### src/rtl/uart_mmio_ctrl.sv
// rtl/uart_mmio_ctrl.sv - memory-mapped UART controller with TX/RX byte FIFOs and a TX handshake FSM
module uart_mmio_ctrl #(
    parameter logic [31:0] BASE  = 32'h10010000,
    parameter int          DEPTH = 8
) (
    input  logic        clk,
    input  logic        rst,
    input  logic [31:0] address,
    input  logic [31:0] write_data,
    input  logic        write_enable,
    input  logic [3:0]  write_mask,
    input  logic        read_enable,
    output logic [31:0] read_data,
    output logic        hit,
    output logic [7:0]  uart_data,
    output logic        uart_write_enable,
    input  logic        uart_busy,
    input  logic [7:0]  uart_rx_data,
    input  logic        uart_out_valid,
    output logic [31:0] clk_frequency,
    output logic [31:0] baud_rate
);
    localparam int PW = $clog2(DEPTH);
    localparam int CW = PW + 1;
    localparam logic [CW-1:0] FULL_CNT = CW'(DEPTH);

    localparam logic [31:0] ADDR_DATA   = BASE;
    localparam logic [31:0] ADDR_STATUS = BASE + 32'h0000_0005;
    localparam logic [31:0] ADDR_CLKF   = BASE + 32'h0000_0100;
    localparam logic [31:0] ADDR_BAUD   = BASE + 32'h0000_0104;

    typedef enum logic [1:0] {
        ST_IDLE,
        ST_ISSUE,
        ST_WAIT_START,
        ST_WAIT_DONE
    } tx_state_e;

    logic          sel_data, sel_status, sel_clkf, sel_baud;
    logic [PW-1:0] tx_wr_q, tx_rd_q, rx_wr_q, rx_rd_q;
    logic [CW-1:0] tx_cnt_q, rx_cnt_q;
    logic [7:0]    tx_mem_q [DEPTH];
    logic [7:0]    rx_mem_q [DEPTH];
    logic          tx_full, tx_empty, rx_full, rx_empty;
    logic          tx_push_req, tx_push, tx_pop, rx_push, rx_pop;
    logic          status_wr;
    logic          tx_overflow_q, tx_overflow_d;
    logic          rx_overrun_q, rx_overrun_d;
    tx_state_e     state_q, state_d;
    logic [1:0]    timer_q, timer_d;
    logic [7:0]    uart_data_q, uart_data_d;
    logic [31:0]   clkf_q, baud_q;
    logic [7:0]    status_byte;
    logic          tx_idle;
    logic          unused_mask;

    assign unused_mask = &{1'b0, write_mask[3:1]};

    assign sel_data   = (address == ADDR_DATA);
    assign sel_status = (address == ADDR_STATUS);
    assign sel_clkf   = (address == ADDR_CLKF);
    assign sel_baud   = (address == ADDR_BAUD);
    assign hit        = sel_data | sel_status | sel_clkf | sel_baud;

    assign tx_full  = (tx_cnt_q == FULL_CNT);
    assign tx_empty = (tx_cnt_q == '0);
    assign rx_full  = (rx_cnt_q == FULL_CNT);
    assign rx_empty = (rx_cnt_q == '0);

    assign tx_push_req = write_enable & sel_data & write_mask[0];
    assign tx_push     = tx_push_req & ~tx_full;
    assign rx_pop      = read_enable & sel_data & ~rx_empty;
    // A pop in the same cycle frees the slot, so a full RX FIFO still accepts.
    assign rx_push     = uart_out_valid & (~rx_full | rx_pop);

    assign status_wr     = write_enable & sel_status;
    assign tx_overflow_d = (tx_push_req & tx_full)
                         | (tx_overflow_q & ~(status_wr & write_data[3]));
    assign rx_overrun_d  = (uart_out_valid & rx_full & ~rx_pop)
                         | (rx_overrun_q & ~(status_wr & write_data[1]));

    assign tx_idle     = tx_empty & (state_q == ST_IDLE) & ~uart_busy;
    assign status_byte = {tx_idle, ~tx_full, 2'b00, tx_overflow_q, 1'b0, rx_overrun_q, ~rx_empty};

    always_comb begin
        read_data = '0;
        if (sel_data) begin
            read_data = rx_empty ? 32'd0 : {24'd0, rx_mem_q[rx_rd_q]};
        end else if (sel_status) begin
            read_data = {24'd0, status_byte};
        end else if (sel_clkf) begin
            read_data = clkf_q;
        end else if (sel_baud) begin
            read_data = baud_q;
        end
    end

    always_comb begin
        state_d     = state_q;
        timer_d     = timer_q;
        uart_data_d = uart_data_q;
        tx_pop      = 1'b0;
        case (state_q)
            ST_IDLE: begin
                if (!tx_empty && !uart_busy) begin
                    tx_pop      = 1'b1;
                    uart_data_d = tx_mem_q[tx_rd_q];
                    state_d     = ST_ISSUE;
                end
            end
            ST_ISSUE: begin
                timer_d = '0;
                state_d = ST_WAIT_START;
            end
            ST_WAIT_START: begin
                // Give up after four cycles if the transmitter never reports busy.
                if (uart_busy) begin
                    state_d = ST_WAIT_DONE;
                end else if (timer_q == 2'd3) begin
                    state_d = ST_IDLE;
                end else begin
                    timer_d = timer_q + 2'd1;
                end
            end
            ST_WAIT_DONE: begin
                if (!uart_busy) begin
                    state_d = ST_IDLE;
                end
            end
            default: state_d = ST_IDLE;
        endcase
    end

    assign uart_write_enable = (state_q == ST_ISSUE);
    assign uart_data         = uart_data_q;
    assign clk_frequency     = clkf_q;
    assign baud_rate         = baud_q;

    always_ff @(posedge clk) begin
        if (rst) begin
            state_q       <= ST_IDLE;
            timer_q       <= '0;
            uart_data_q   <= 8'hFF;
            tx_wr_q       <= '0;
            tx_rd_q       <= '0;
            tx_cnt_q      <= '0;
            rx_wr_q       <= '0;
            rx_rd_q       <= '0;
            rx_cnt_q      <= '0;
            tx_overflow_q <= 1'b0;
            rx_overrun_q  <= 1'b0;
            clkf_q        <= 32'h0000FFC0;
            baud_q        <= 32'd11520;
        end else begin
            state_q       <= state_d;
            timer_q       <= timer_d;
            uart_data_q   <= uart_data_d;
            tx_overflow_q <= tx_overflow_d;
            rx_overrun_q  <= rx_overrun_d;
            if (tx_push) begin
                tx_wr_q <= tx_wr_q + PW'(1);
            end
            if (tx_pop) begin
                tx_rd_q <= tx_rd_q + PW'(1);
            end
            tx_cnt_q <= tx_cnt_q + CW'(tx_push) - CW'(tx_pop);
            if (rx_push) begin
                rx_wr_q <= rx_wr_q + PW'(1);
            end
            if (rx_pop) begin
                rx_rd_q <= rx_rd_q + PW'(1);
            end
            rx_cnt_q <= rx_cnt_q + CW'(rx_push) - CW'(rx_pop);
            if (write_enable && sel_clkf) begin
                clkf_q <= write_data;
            end
            if (write_enable && sel_baud) begin
                baud_q <= write_data;
            end
        end
    end

    always_ff @(posedge clk) begin
        if (tx_push) begin
            tx_mem_q[tx_wr_q] <= write_data[7:0];
        end
        if (rx_push) begin
            rx_mem_q[rx_wr_q] <= uart_rx_data;
        end
    end
endmodule

### config.mk
export PLATFORM = asap7
export DESIGN_NAME = uart_mmio_ctrl
export DESIGN_NICKNAME = d
export VERILOG_FILES = /design/src/rtl/uart_mmio_ctrl.sv
export SDC_FILE = /design/constraint.sdc
export NUM_CORES = 1
export LEC_CHECK = 0
export ABC_AREA = 1
export ABC_CLOCK_PERIOD_IN_PS = 650
export BUFFER_PORTS_ARGS = -buffer_cell BUFx2_ASAP7_75t_R
export CORE_MARGIN = 2
export CORE_UTILIZATION = 40
export CORNER = BC
export CTS_CLUSTER_DIAMETER = 15
export DETAILED_ROUTE_END_ITERATION = 7
export PLACE_DENSITY_LB_ADDON = 0.08
export SLEW_MARGIN = 20
export SYNTH_ARGS = -nofsm -noshare
export SYNTH_HDL_FRONTEND = slang
export SYNTH_SLANG_ARGS = --single-unit
### constraint.sdc
# times in ps, capacitances in fF
create_clock -name clk -period 650 [get_ports clk]
set_clock_uncertainty 5 [all_clocks]
set_input_delay 65 -clock clk [delete_from_list [all_inputs] [get_ports clk]]
set_output_delay 65 -clock clk [all_outputs]
set_load 0.5 [all_outputs]
==> flow_summary.yaml, run 1 <==
logic_synthesis:
  synthCells: 1254
  yosysWarnings: 1
  synth_nets: 1338
  synth.distinct_cells: 32
  synthFlopType: "DFFHQNx1"
  synthArstFlopShare_pct: 0
  syn_area_sq_um: 158
  synth-seq-cells: 229
  syn_area_per_cell_sq_um: 0.126
  ys_seq_area_share_pct: 42.2
clocking:
  cts-buffers-inserted: 28
  cts_resized: 0
  cts.clk_slew.worst_paths_ps: 12
  ctsRootBufferMaster: "BUFx4"
  clkLatencyLatePin_ps: 73
  tritoncts: "built"
  cts_htree_levels: 1
  clock-sinks: 229
  cts_buffer_depth: 3
setup_path:
  critical_path.top_delay_family: "buffers and inverters"
  critPathMaxStageDelay_ps: 55
  path_class: "reg2out"
  critPathBufInv: 4
  start_kind: "register"
  cp.arrival_ps: 351
  worstPathRequired_ps: 580
  crit_slowest_cell: "INVx1"
  critPathMaxFanout: 33
  path_cells: "BUFx3 > INVx1 > BUFx3 > AO21x1 > AO21x1 > AO21x1 > AOI21x1 > AO221x1 > BUFx2"
  crit_top_cell: "AO21x1"
  critPathCaptureType: "primary output"
floorplan:
  core_area_sq_um: 391
  fp.dieH_um: 23.9
  die_area_sq_um: 571
  start_util_pct: 40.5
  rows: 73
  die_w_um: 23.9
  io_pins: 188
sta:
  tightest_slew_ps: 155
  rsz0062_at_grt: "false"
  fmax_ghz: 2.37
  worst_slack_ps: 229
  finalCritPeriodShare_pct: 64.8
  finalHoldViolCount: 0
  setup_viol: 0
  fin_crit_ps: 421
  maxSlewViolCount: 0
  relSlewSlack_pct: 51.7
  tns_ps: 0
grt:
  grt_pass1_wl_um: 6030
  grt_start_max_net_pins: 62
  grt_pass1_vias: 10100
  gr-total-overflow: 0
  grt_use_total_pct: 8.28
outcome:
  status: "finished clean"
detailed_routing:
  drtIter0Drc: 196
  wirelength_um: 4070
  dr.pass1.iters: 4
  dr_total_vias: 11700
  drc: 0
  ant_nets: 0
  routedWlPerCell_um: 2.55
  vias_per_cell: 7.33
run:
  drv_cap: 0
layout:
  num_antenna_cells: 0
  drive_gt1_share_pct: 35.4
  nNetsFinal: 1514
  area_growth_pct: 13.5
placed_design:
  io_buffers: 184
  gp_congestion: 0.542
  post-place-ws_ps: 257
  hpwlAfterDp_um: 2860
power:
  power_frac_comb_pct: 21.5
  vdd_drop_max_v: 0.00203
  internal_power_mw: 1.07
  power_density_nw_per_um2: 8120
  pwr-share-clk_pct: 30.9
  static-leakage-power_nw: 122
  pwr-share-seq_pct: 47.7
  p_sw_mw: 0.385
  switching_share_pct: 26.4
hold_path:
  hold_path.class: "in2reg"
## Yosys cell counts (3+ instances only)
cell type  number  area (sq um)
BUFx2          52          3.79
INVx1         162          7.09
OR4x1           4         0.408
OA21x2        177          18.1
AND3x1         19          1.66
XOR2x2          3         0.481
BUFx4f          3         0.350
AO32x1         28          3.27
NOR2x1         67          5.86
AO221x1        10          1.46
AOI21x1        18          2.10
NOR2x2          9          1.31
BUFx3           7         0.612
BUFx6f          4         0.583
NAND2x1       102          8.92
OR3x1           3         0.262
AND2x2         23          2.01
NOR3x1          3         0.481
OAI21x1        56          6.53
AO21x1        228          19.9
DFFHQNx1      229          66.8
OA211x2        13          1.52
NAND2x2        19          2.77
AO21x2          3         0.306
## cells in the final DEF (no fill, tap or decap), drive strengths merged
| cell type | synthesis | layout |
|---|---|---|
| OR3 | 3 | 3 |
| AO221 | 10 | 10 |
| AND3 | 19 | 19 |
| OR2 | 1 | 1 |
| AND4 | 2 | 2 |
| OAI21 | 56 | 56 |
| NOR2 | 76 | 76 |
| NAND2 | 121 | 121 |
| OA211 | 13 | 13 |
| INV | 163 | 164 |
| AO21 | 231 | 231 |
| AOI211 | 2 | 2 |
| AND5 | 1 | 1 |
| AND2 | 24 | 24 |
| XNOR2 | 2 | 2 |
| XOR2 | 3 | 3 |
| FA | 2 | 2 |
| OA21 | 177 | 177 |
| AO32 | 28 | 28 |
| NOR3 | 3 | 3 |
| BUF | 66 | 260 |
| AOI21 | 18 | 18 |
| DFFHQN | 229 | 229 |
| OR4 | 4 | 4 |
## sequential cells by signal (all words and copies together), names as in the netlist, 4 cells and up, named ones only
name and cells:
clk_frequency 32, baud_rate 32, rx_cnt_q 4, uart_data 8, tx_mem_q 64, rx_mem_q 64
tx_cnt_q 4
## cells by family (layout without fill, tap and decap cells)
logic type	count (synthesis)	in the layout	share of synthesized area (%)
adder cells (fa/ha/maj)	2	2	0.258
AND/OR/NAND/NOR	254	254	15.3
flip-flops	229	229	42.2
buffers and inverters	229	424	7.90
AO/OA/AOI/OAI	535	535	33.8
XOR/XNOR	5	5	0.507
## layer usage
| metal | vias to the layer above | share of wire (%) | global-route usage (%) | wire [um] |
|---|---|---|---|---|
| M4 | 125 | 8.9 | 2.28 | 364 |
| M6 | 0 | 0 | 0 | 0 |
| M3 | 574 | 43 | 15.2 | 1750 |
| M7 | - | 0 | 0 | 0 |
| M2 | 6425 | 44 | 21.1 | 1800 |
| M1 | 4564 | - | - | - |
| M5 | 4 | 3.6 | 1.85 | 146 |
## power by group through the flow
stage	combinational [mW]	sequential (mW)	clock, mW
6_report	0.313	0.695	0.450
5_1_grt	0.328	0.699	0.473
4_1_cts	0.314	0.696	0.456
3_5_place_dp	0.311	0.713	0
3_3_place_gp	0.309	0.713	0
2_1_floorplan	0.273	0.704	0
## final timing paths
kind,start,end,slack [ps],cells past startpoint
worst max-delay path,register,read_data[2],229,9
worst min-delay path,write_data[6],baud_rate[6]$_SDFFE_PP0P_,6,2
worst max register to register,tx_rd_q[0]$_SDFFE_PP0P_,uart_data[5]$_SDFFE_PP1P_,285,8
worst min register to register,tx_mem_q[1][0]$_DFFE_PP_,tx_mem_q[1][0]$_DFFE_PP_,38,2
## worst reg2reg max path, stage delays in order (launching register included)
cell and delay, ps:
DFFHQNx1 88, INVx1 92, NOR2x1 65, INVx1 32
OA21x2 22, OA21x2 17, NOR2x1 7, AO21x1 18
AO21x1 15
## cell type report
type,instances,area [sq um]
Fill cell,2065,211
Multi-Input combinational cell,796,79.0
Sequential cell,229,66.8
Timing Repair Buffer,212,15.6
Inverter,163,7.17
Clock buffer,48,6.78
Tap cell,146,4.26
Clock inverter,1,0.102
## per-stage QoR
step / utilization [%] / cell area, sq um / hold slack [ps] / cells / total power, mW
6_report: 46.0 / 180 / 5.61 / 1595 / 1.46
5_1_grt: 46.0 / 180 / 0.264 / 1595 / 1.50
4_1_cts: 45.9 / 179 / 0.307 / 1590 / 1.47
3_5_place_dp: 43.8 / 171 / 37.7 / 1525 / 1.02
3_3_place_gp: 43.8 / 171 / 37.4 / 1525 / 1.02
2_1_floorplan: - / 158 / 36.6 / 1254 / 0.977
## timing repair
action,in CTS,in global routing
endpoints found under the hold margin,32,6
hold buffers,16,5
setup buffers,0,0
Note: power is estimated with default switching activity, not from simulation.
==> run 2, diff against run 1 <==
--- a/config.mk
+++ b/config.mk
@@ -6,7 +6,7 @@
 export NUM_CORES = 1
 export LEC_CHECK = 0
 export ABC_AREA = 1
-export ABC_CLOCK_PERIOD_IN_PS = 650
+export ABC_CLOCK_PERIOD_IN_PS = 430
 export BUFFER_PORTS_ARGS = -buffer_cell BUFx2_ASAP7_75t_R
 export CORE_MARGIN = 2
 export CORE_UTILIZATION = 40
==> constraint.sdc (replaced) <==
# times in ps, capacitances in fF
create_clock -name clk -period 430 [get_ports clk]
set_clock_uncertainty 5 [all_clocks]
set_input_delay 43 -clock clk [delete_from_list [all_inputs] [get_ports clk]]
set_output_delay 43 -clock clk [all_outputs]
set_load 0.5 [all_outputs]
==> run 2 against run 1 <==
Compared with the run above: total power grew 48%; clock power grew 37%; worst setup slack lost 150 ps; critical path depth is the same; cell count grew 5.6%; hold slack gained 0.99 ps; sequential cell count is the same; design area grew 3.4%; sequential power grew 50%; combinational power grew 59%.
==> flow_summary.yaml, run 2 (synthesized netlist as in run 1, its figures left out) <==
layout:
  stdcell_count: 1684
  drive_gt1_share_pct: 39.1
  final_cell_mix: "304 x BUFx2, 229 x DFFHQNx1, 228 x AO21x1"
  area_growth_pct: 17.4
  top_regs: "rx_mem_q (64), tx_mem_q (64)"
  num_antenna_cells: 0
  nNetsFinal: 1607
  layout_commonest_cell: "BUFx2"
setup_path:
  start_kind: "register"
  critPathMaxFanout: 33
  cp.arrival_ps: 308
  crit_top_cell: "AO21x1"
  crit_slowest_cell: "DFFHQNx1"
  critPathCaptureType: "primary output"
  critPathBufInv: 4
  path_class: "reg2out"
  worstPathRequired_ps: 382
  path_cells: "BUFx3 > INVx1 > BUFx3 > AO21x1 > AO21x1 > AO21x1 > AOI21x1 > AO221x1 > BUFx2"
  critPathMaxStageDelay_ps: 36
  critical_path.top_delay_family: "compound AO/OA/AOI/OAI gates"
detailed_routing:
  m4_wirelength_um: 346
  routedWlPerCell_um: 2.46
  wirelength_um: 4150
  drtIter0Drc: 198
  dr_total_vias: 12000
  drc: 0
  ant_nets: 0
  wl_m2_um: 1810
  wl_m3_um: 1860
  dr.pass1.iters: 4
  vias_per_cell: 7.13
clocking:
  cts.clk_slew.worst_paths_ps: 12
  tritoncts: "built"
  cts_htree_levels: 1
  cts_resized: 0
  clkLatencyLatePin_ps: 73
  ctsHoldBuffers: 102
  ctsRootBufferMaster: "BUFx4"
  clock-sinks: 229
  cts-buffers-inserted: 27
  cts_setup_buffers: 0
  cts_buffer_depth: 3
floorplan:
  die_w_um: 23.9
  rows: 73
  core_area_sq_um: 391
  io_pins: 188
  start_util_pct: 40.5
  fp.dieH_um: 23.9
  die_area_sq_um: 571
sta:
  maxSlewViolCount: 0
  finalCritPeriodShare_pct: 82.7
  rsz0062_at_grt: "false"
  holdWs_ps: 6.59
  fin_crit_ps: 356
  tns_ps: 0
  relSlewSlack_pct: 56.6
  finalHoldViolCount: 0
  setup_viol: 0
  fmax_ghz: 2.81
  tightest_slew_ps: 139
run:
  drv_cap: 0
power:
  p_total_mw: 2.16
  vdd_drop_max_v: 0.00321
  power_density_nw_per_um2: 11600
  static-leakage-power_nw: 125
grt:
  gr-total-overflow: 0
  grt_start_max_net_pins: 34
  grt_pass1_wl_um: 6180
  grt_use_total_pct: 8.48
  grt_pass1_vias: 10800
hold_path:
  hold_path.class: "in2reg"
placed_design:
  gp_congestion: 0.544
  hpwlAfterDp_um: 2880
  io_buffers: 184
  dp.cells: 1531
outcome:
  status: "finished clean"
==> run 2: changes by cell type in the layout (fill, tap and decap cells not counted), sizes merged <==
cell,change
INV,-1
BUF,+90
==> run 2: path summary, 6_finish.rpt <==
kind,from,endpoint,slack [ps],cells after the start
worst min-delay path,write_data[6],clk_frequency[6]$_SDFFE_PP1P_,7,4
worst min register to register,tx_mem_q[4][4]$_DFFE_PP_,tx_mem_q[4][4]$_DFFE_PP_,38,2
worst max register to register,state_q[0]$_SDFFE_PP0P_,tx_cnt_q[1]$_SDFF_PP0_,148,8
worst max-delay path,register,read_data[5],74,9
==> run 2: stage by stage <==
step,setup WS (ps),instance area (sq um),utilization [%]
after floorplan,165,158,-
after global placement,108,172,44.0
after detailed placement,107,172,44.0
after CTS,66.2,185,47.4
after global routing,57.3,186,47.6
final,74.4,186,47.6
==> run 2: worst reg2reg max path: cells and delay by family, from the launching register on <==
kind | cells | stage delay [ps]
buffers and inverters | 1 | 54
adder cells (fa/ha/maj) | 1 | 38
XOR/XNOR | 1 | 35
flip-flops | 1 | 45
AND/OR/NAND/NOR | 5 | 97
==> run 2: layout make-up <==
class / instances / area [sq um]
Clock buffer: 44 / 6.01
Inverter: 163 / 7.17
Tap cell: 146 / 4.26
Fill cell: 2116 / 205
Multi-Input combinational cell: 796 / 79.0
Timing Repair Buffer: 306 / 22.6
Sequential cell: 229 / 66.8
==> run 2: metal layers <==
metal	vias up	share of wire, %	global-route usage, %
M1	4746	-	-
M2	6576	44	21.0
M3	554	45	16.2
M4	123	8.3	2.16
M5	4	3.2	1.94
M6	0	0	0
M7	-	0	0
==> run 2: power breakdown <==
part / internal (mW) / switching [mW] / total (mW)
clock network: 0.334 / 0.283 / 0.618
registers: 0.976 / 0.0687 / 1.04
logic: 0.276 / 0.223 / 0.499
total: 1.59 / 0.576 / 2.16
==> run 3, diff against run 2 <==
--- a/config.mk
+++ b/config.mk
@@ -6,7 +6,7 @@
 export NUM_CORES = 1
 export LEC_CHECK = 0
 export ABC_AREA = 1
-export ABC_CLOCK_PERIOD_IN_PS = 430
+export ABC_CLOCK_PERIOD_IN_PS = 355
 export BUFFER_PORTS_ARGS = -buffer_cell BUFx2_ASAP7_75t_R
 export CORE_MARGIN = 2
 export CORE_UTILIZATION = 40
==> constraint.sdc (replaced) <==
# times in ps, capacitances in fF
create_clock -name clk -period 355 [get_ports clk]
set_clock_uncertainty 5 [all_clocks]
set_input_delay 35.5 -clock clk [delete_from_list [all_inputs] [get_ports clk]]
set_output_delay 35.5 -clock clk [all_outputs]
set_load 0.5 [all_outputs]
==> run 3 against run 2 <==
Compared with the run above: via count up 2.9%; critical endpoint is now read_data[6]; combinational power rose by 25%; first-iteration DRC count up 20%; sequential power rose by 21%; die area unchanged; critical path depth fell by 1; sequential share of layout area shrank 0.92 points; largest cell class unchanged; utilization rose by 1.2 points; cell count grew 3.4%; wire length is 1.3% higher; clock power increased by 30%; non-clock buffer count rose by 55.
==> flow_summary.yaml, run 3 (synthesized netlist as in run 1, its figures left out) <==
layout:
  num_antenna_cells: 0
  area_growth_pct: 20.4
  top_regs: "rx_mem_q (64), tx_mem_q (64)"
  multi_input_comb_area_sq_um: 79.0
  n_fill_cell: 2109
  seq_area_sq_um: 66.8
  layout_commonest_cell: "BUFx2"
  nNetsFinal: 1664
  drive_gt1_share_pct: 41.4
  final_cell_mix: "355 x BUFx2, 229 x DFFHQNx1, 228 x AO21x1"
  design_area_sq_um: 191
placed_design:
  post-place-ws_ps: 50.4
  place_area_sq_um: 172
  hpwlAfterDp_um: 2870
  io_buffers: 184
  gp_congestion: 0.551
sta:
  setup_viol: 0
  fmax_ghz: 3.02
  relSlewSlack_pct: 46.7
  tns_ps: 0
  rsz0062_at_grt: "false"
  finalCritPeriodShare_pct: 93.1
  finalHoldViolCount: 0
  tightest_slew_ps: 171
  worst_slack_ps: 24.4
  maxSlewViolCount: 0
  fin_crit_ps: 331
clocking:
  cts-buffers-inserted: 29
  clock-sinks: 229
  ctsRootBufferMaster: "BUFx4"
  cts.clk_slew.worst_paths_ps: 12
  clkLatencyLatePin_ps: 76
  cts_setup_buffers: 0
  tritoncts: "built"
  cts_buffer_depth: 3
  cts_htree_levels: 1
detailed_routing:
  drtIter0Drc: 238
  ant_nets: 0
  routedWlPerCell_um: 2.41
  drc: 0
  wirelength_um: 4200
  dr_total_vias: 12400
  vias_per_cell: 7.09
  dr.pass1.iters: 3
setup_path:
  critPathBufInv: 3
  reg2reg_from: "rx_cnt_q[1]$_SDFF_PP0_"
  r2r_cells: 9
  crit_slowest_cell: "DFFHQNx1"
  start_kind: "register"
  worstReg2RegEnd: "rx_mem_q[1][6]$_DFFE_PP_"
  path_cells: "INVx1 > BUFx3 > AO21x1 > AO21x1 > AO21x1 > AO21x1 > OAI21x1 > BUFx2"
  cp.depth: 8
  worstPathRequired_ps: 315
  rrSetupSlack_ps: 90
  critPathMaxStageDelay_ps: 39
  cp.arrival_ps: 290
  critical_path.top_delay_family: "compound AO/OA/AOI/OAI gates"
  path_class: "reg2out"
  critPathCaptureType: "primary output"
  critPathMaxFanout: 20
  crit_top_cell: "AO21x1"
floorplan:
  fp.dieH_um: 23.9
  die_w_um: 23.9
  rows: 73
  io_pins: 188
  core_area_sq_um: 391
  die_area_sq_um: 571
  start_util_pct: 40.5
power:
  static-leakage-power_nw: 129
  p_total_mw: 2.69
  vdd_drop_max_v: 0.00350
  power_density_nw_per_um2: 14100
run:
  drv_cap: 0
grt:
  gr-total-overflow: 0
  m2_usage_pct: 21.5
  grt_pass1_wl_um: 6250
  grt_use_total_pct: 8.56
  grtUsagem4_pct: 2.04
  grt_start_max_net_pins: 68
  grt_pass1_vias: 10900
  grt-busiest-layer: "M2"
  grt_use_m3_pct: 16.4
hold_path:
  min_from: "write_data[30]"
  hold_path.class: "in2reg"
  holdPathEnd: "clk_frequency[30]$_SDFFE_PP0P_"
  hold_depth: 5
outcome:
  status: "finished clean"
[run 3: changes by cell type in the layout (fill, tap and decap cells not counted)]
cell | before | now
BUFx3 | 12 | 15
INVx3 | 0 | 1
BUFx2 | 304 | 355
BUFx12 | 0 | 1
INVx2 | 0 | 1
CKINVDCx5p33 | 0 | 1
BUFx4f | 6 | 5
INVx1 | 162 | 161
BUFx8 | 24 | 26
[run 3: layout make-up]
class                      count  share of cell area, %
timing repair buffer         361                   14.0
sequential                   229                   35.0
inverter                     163                   3.77
clock inverter                 2                  0.207
multi-input combinational    796                   41.4
clock buffer                  45                   3.36
tap                          146                   2.23
[run 3: worst min-delay path, delay by kind of cell]
kind	cells	cell delay, ps
buffers and inverters	4	47
AO/OA/AOI/OAI	1	16
[run 3: worst max-delay path by stage]
stage,slack [ps],to,from
after floorplan,97,tx_cnt_q[1]$_SDFF_PP0_,address[28]
after global placement,53,tx_mem_q[6][6]$_DFFE_PP_,address[28]
after detailed placement,50,tx_mem_q[6][1]$_DFFE_PP_,address[28]
after CTS,10,read_data[5],register
after global routing,6,read_data[6],register
final,24,read_data[6],register
[run 3: routing by layer]
layer	share of wire (%)	wire (um)
M7	0	0
M3	45	1900
M2	43	1790
M5	3.0	124
M4	9.4	394
M6	0	0
[run 3: timing repair]
item	CTS	global route
hold endpoints to repair	163	21
endpoints found under the setup margin	0	1
hold buffers	154	7
resized for setup	0	1
[run 3: where the power goes]
part	switching (mW)	leakage (nW)	internal, mW
clock	0.358	5.43	0.444
combinational	0.275	90.8	0.347
sequential	0.0822	33.2	1.18
total	0.715	129	1.97
[run 3: stage by stage]
stage | instances | utilization [%] | hold slack, ps
3_3_place_gp | 1534 | 44.1 | 37.4
3_5_place_dp | 1534 | 44.1 | 37.6
6_report | 1742 | 48.8 | 6.03
4_1_cts | 1735 | 48.7 | 0.0174
2_1_floorplan | 1254 | - | 36.1
5_1_grt | 1742 | 48.8 | 0.0264
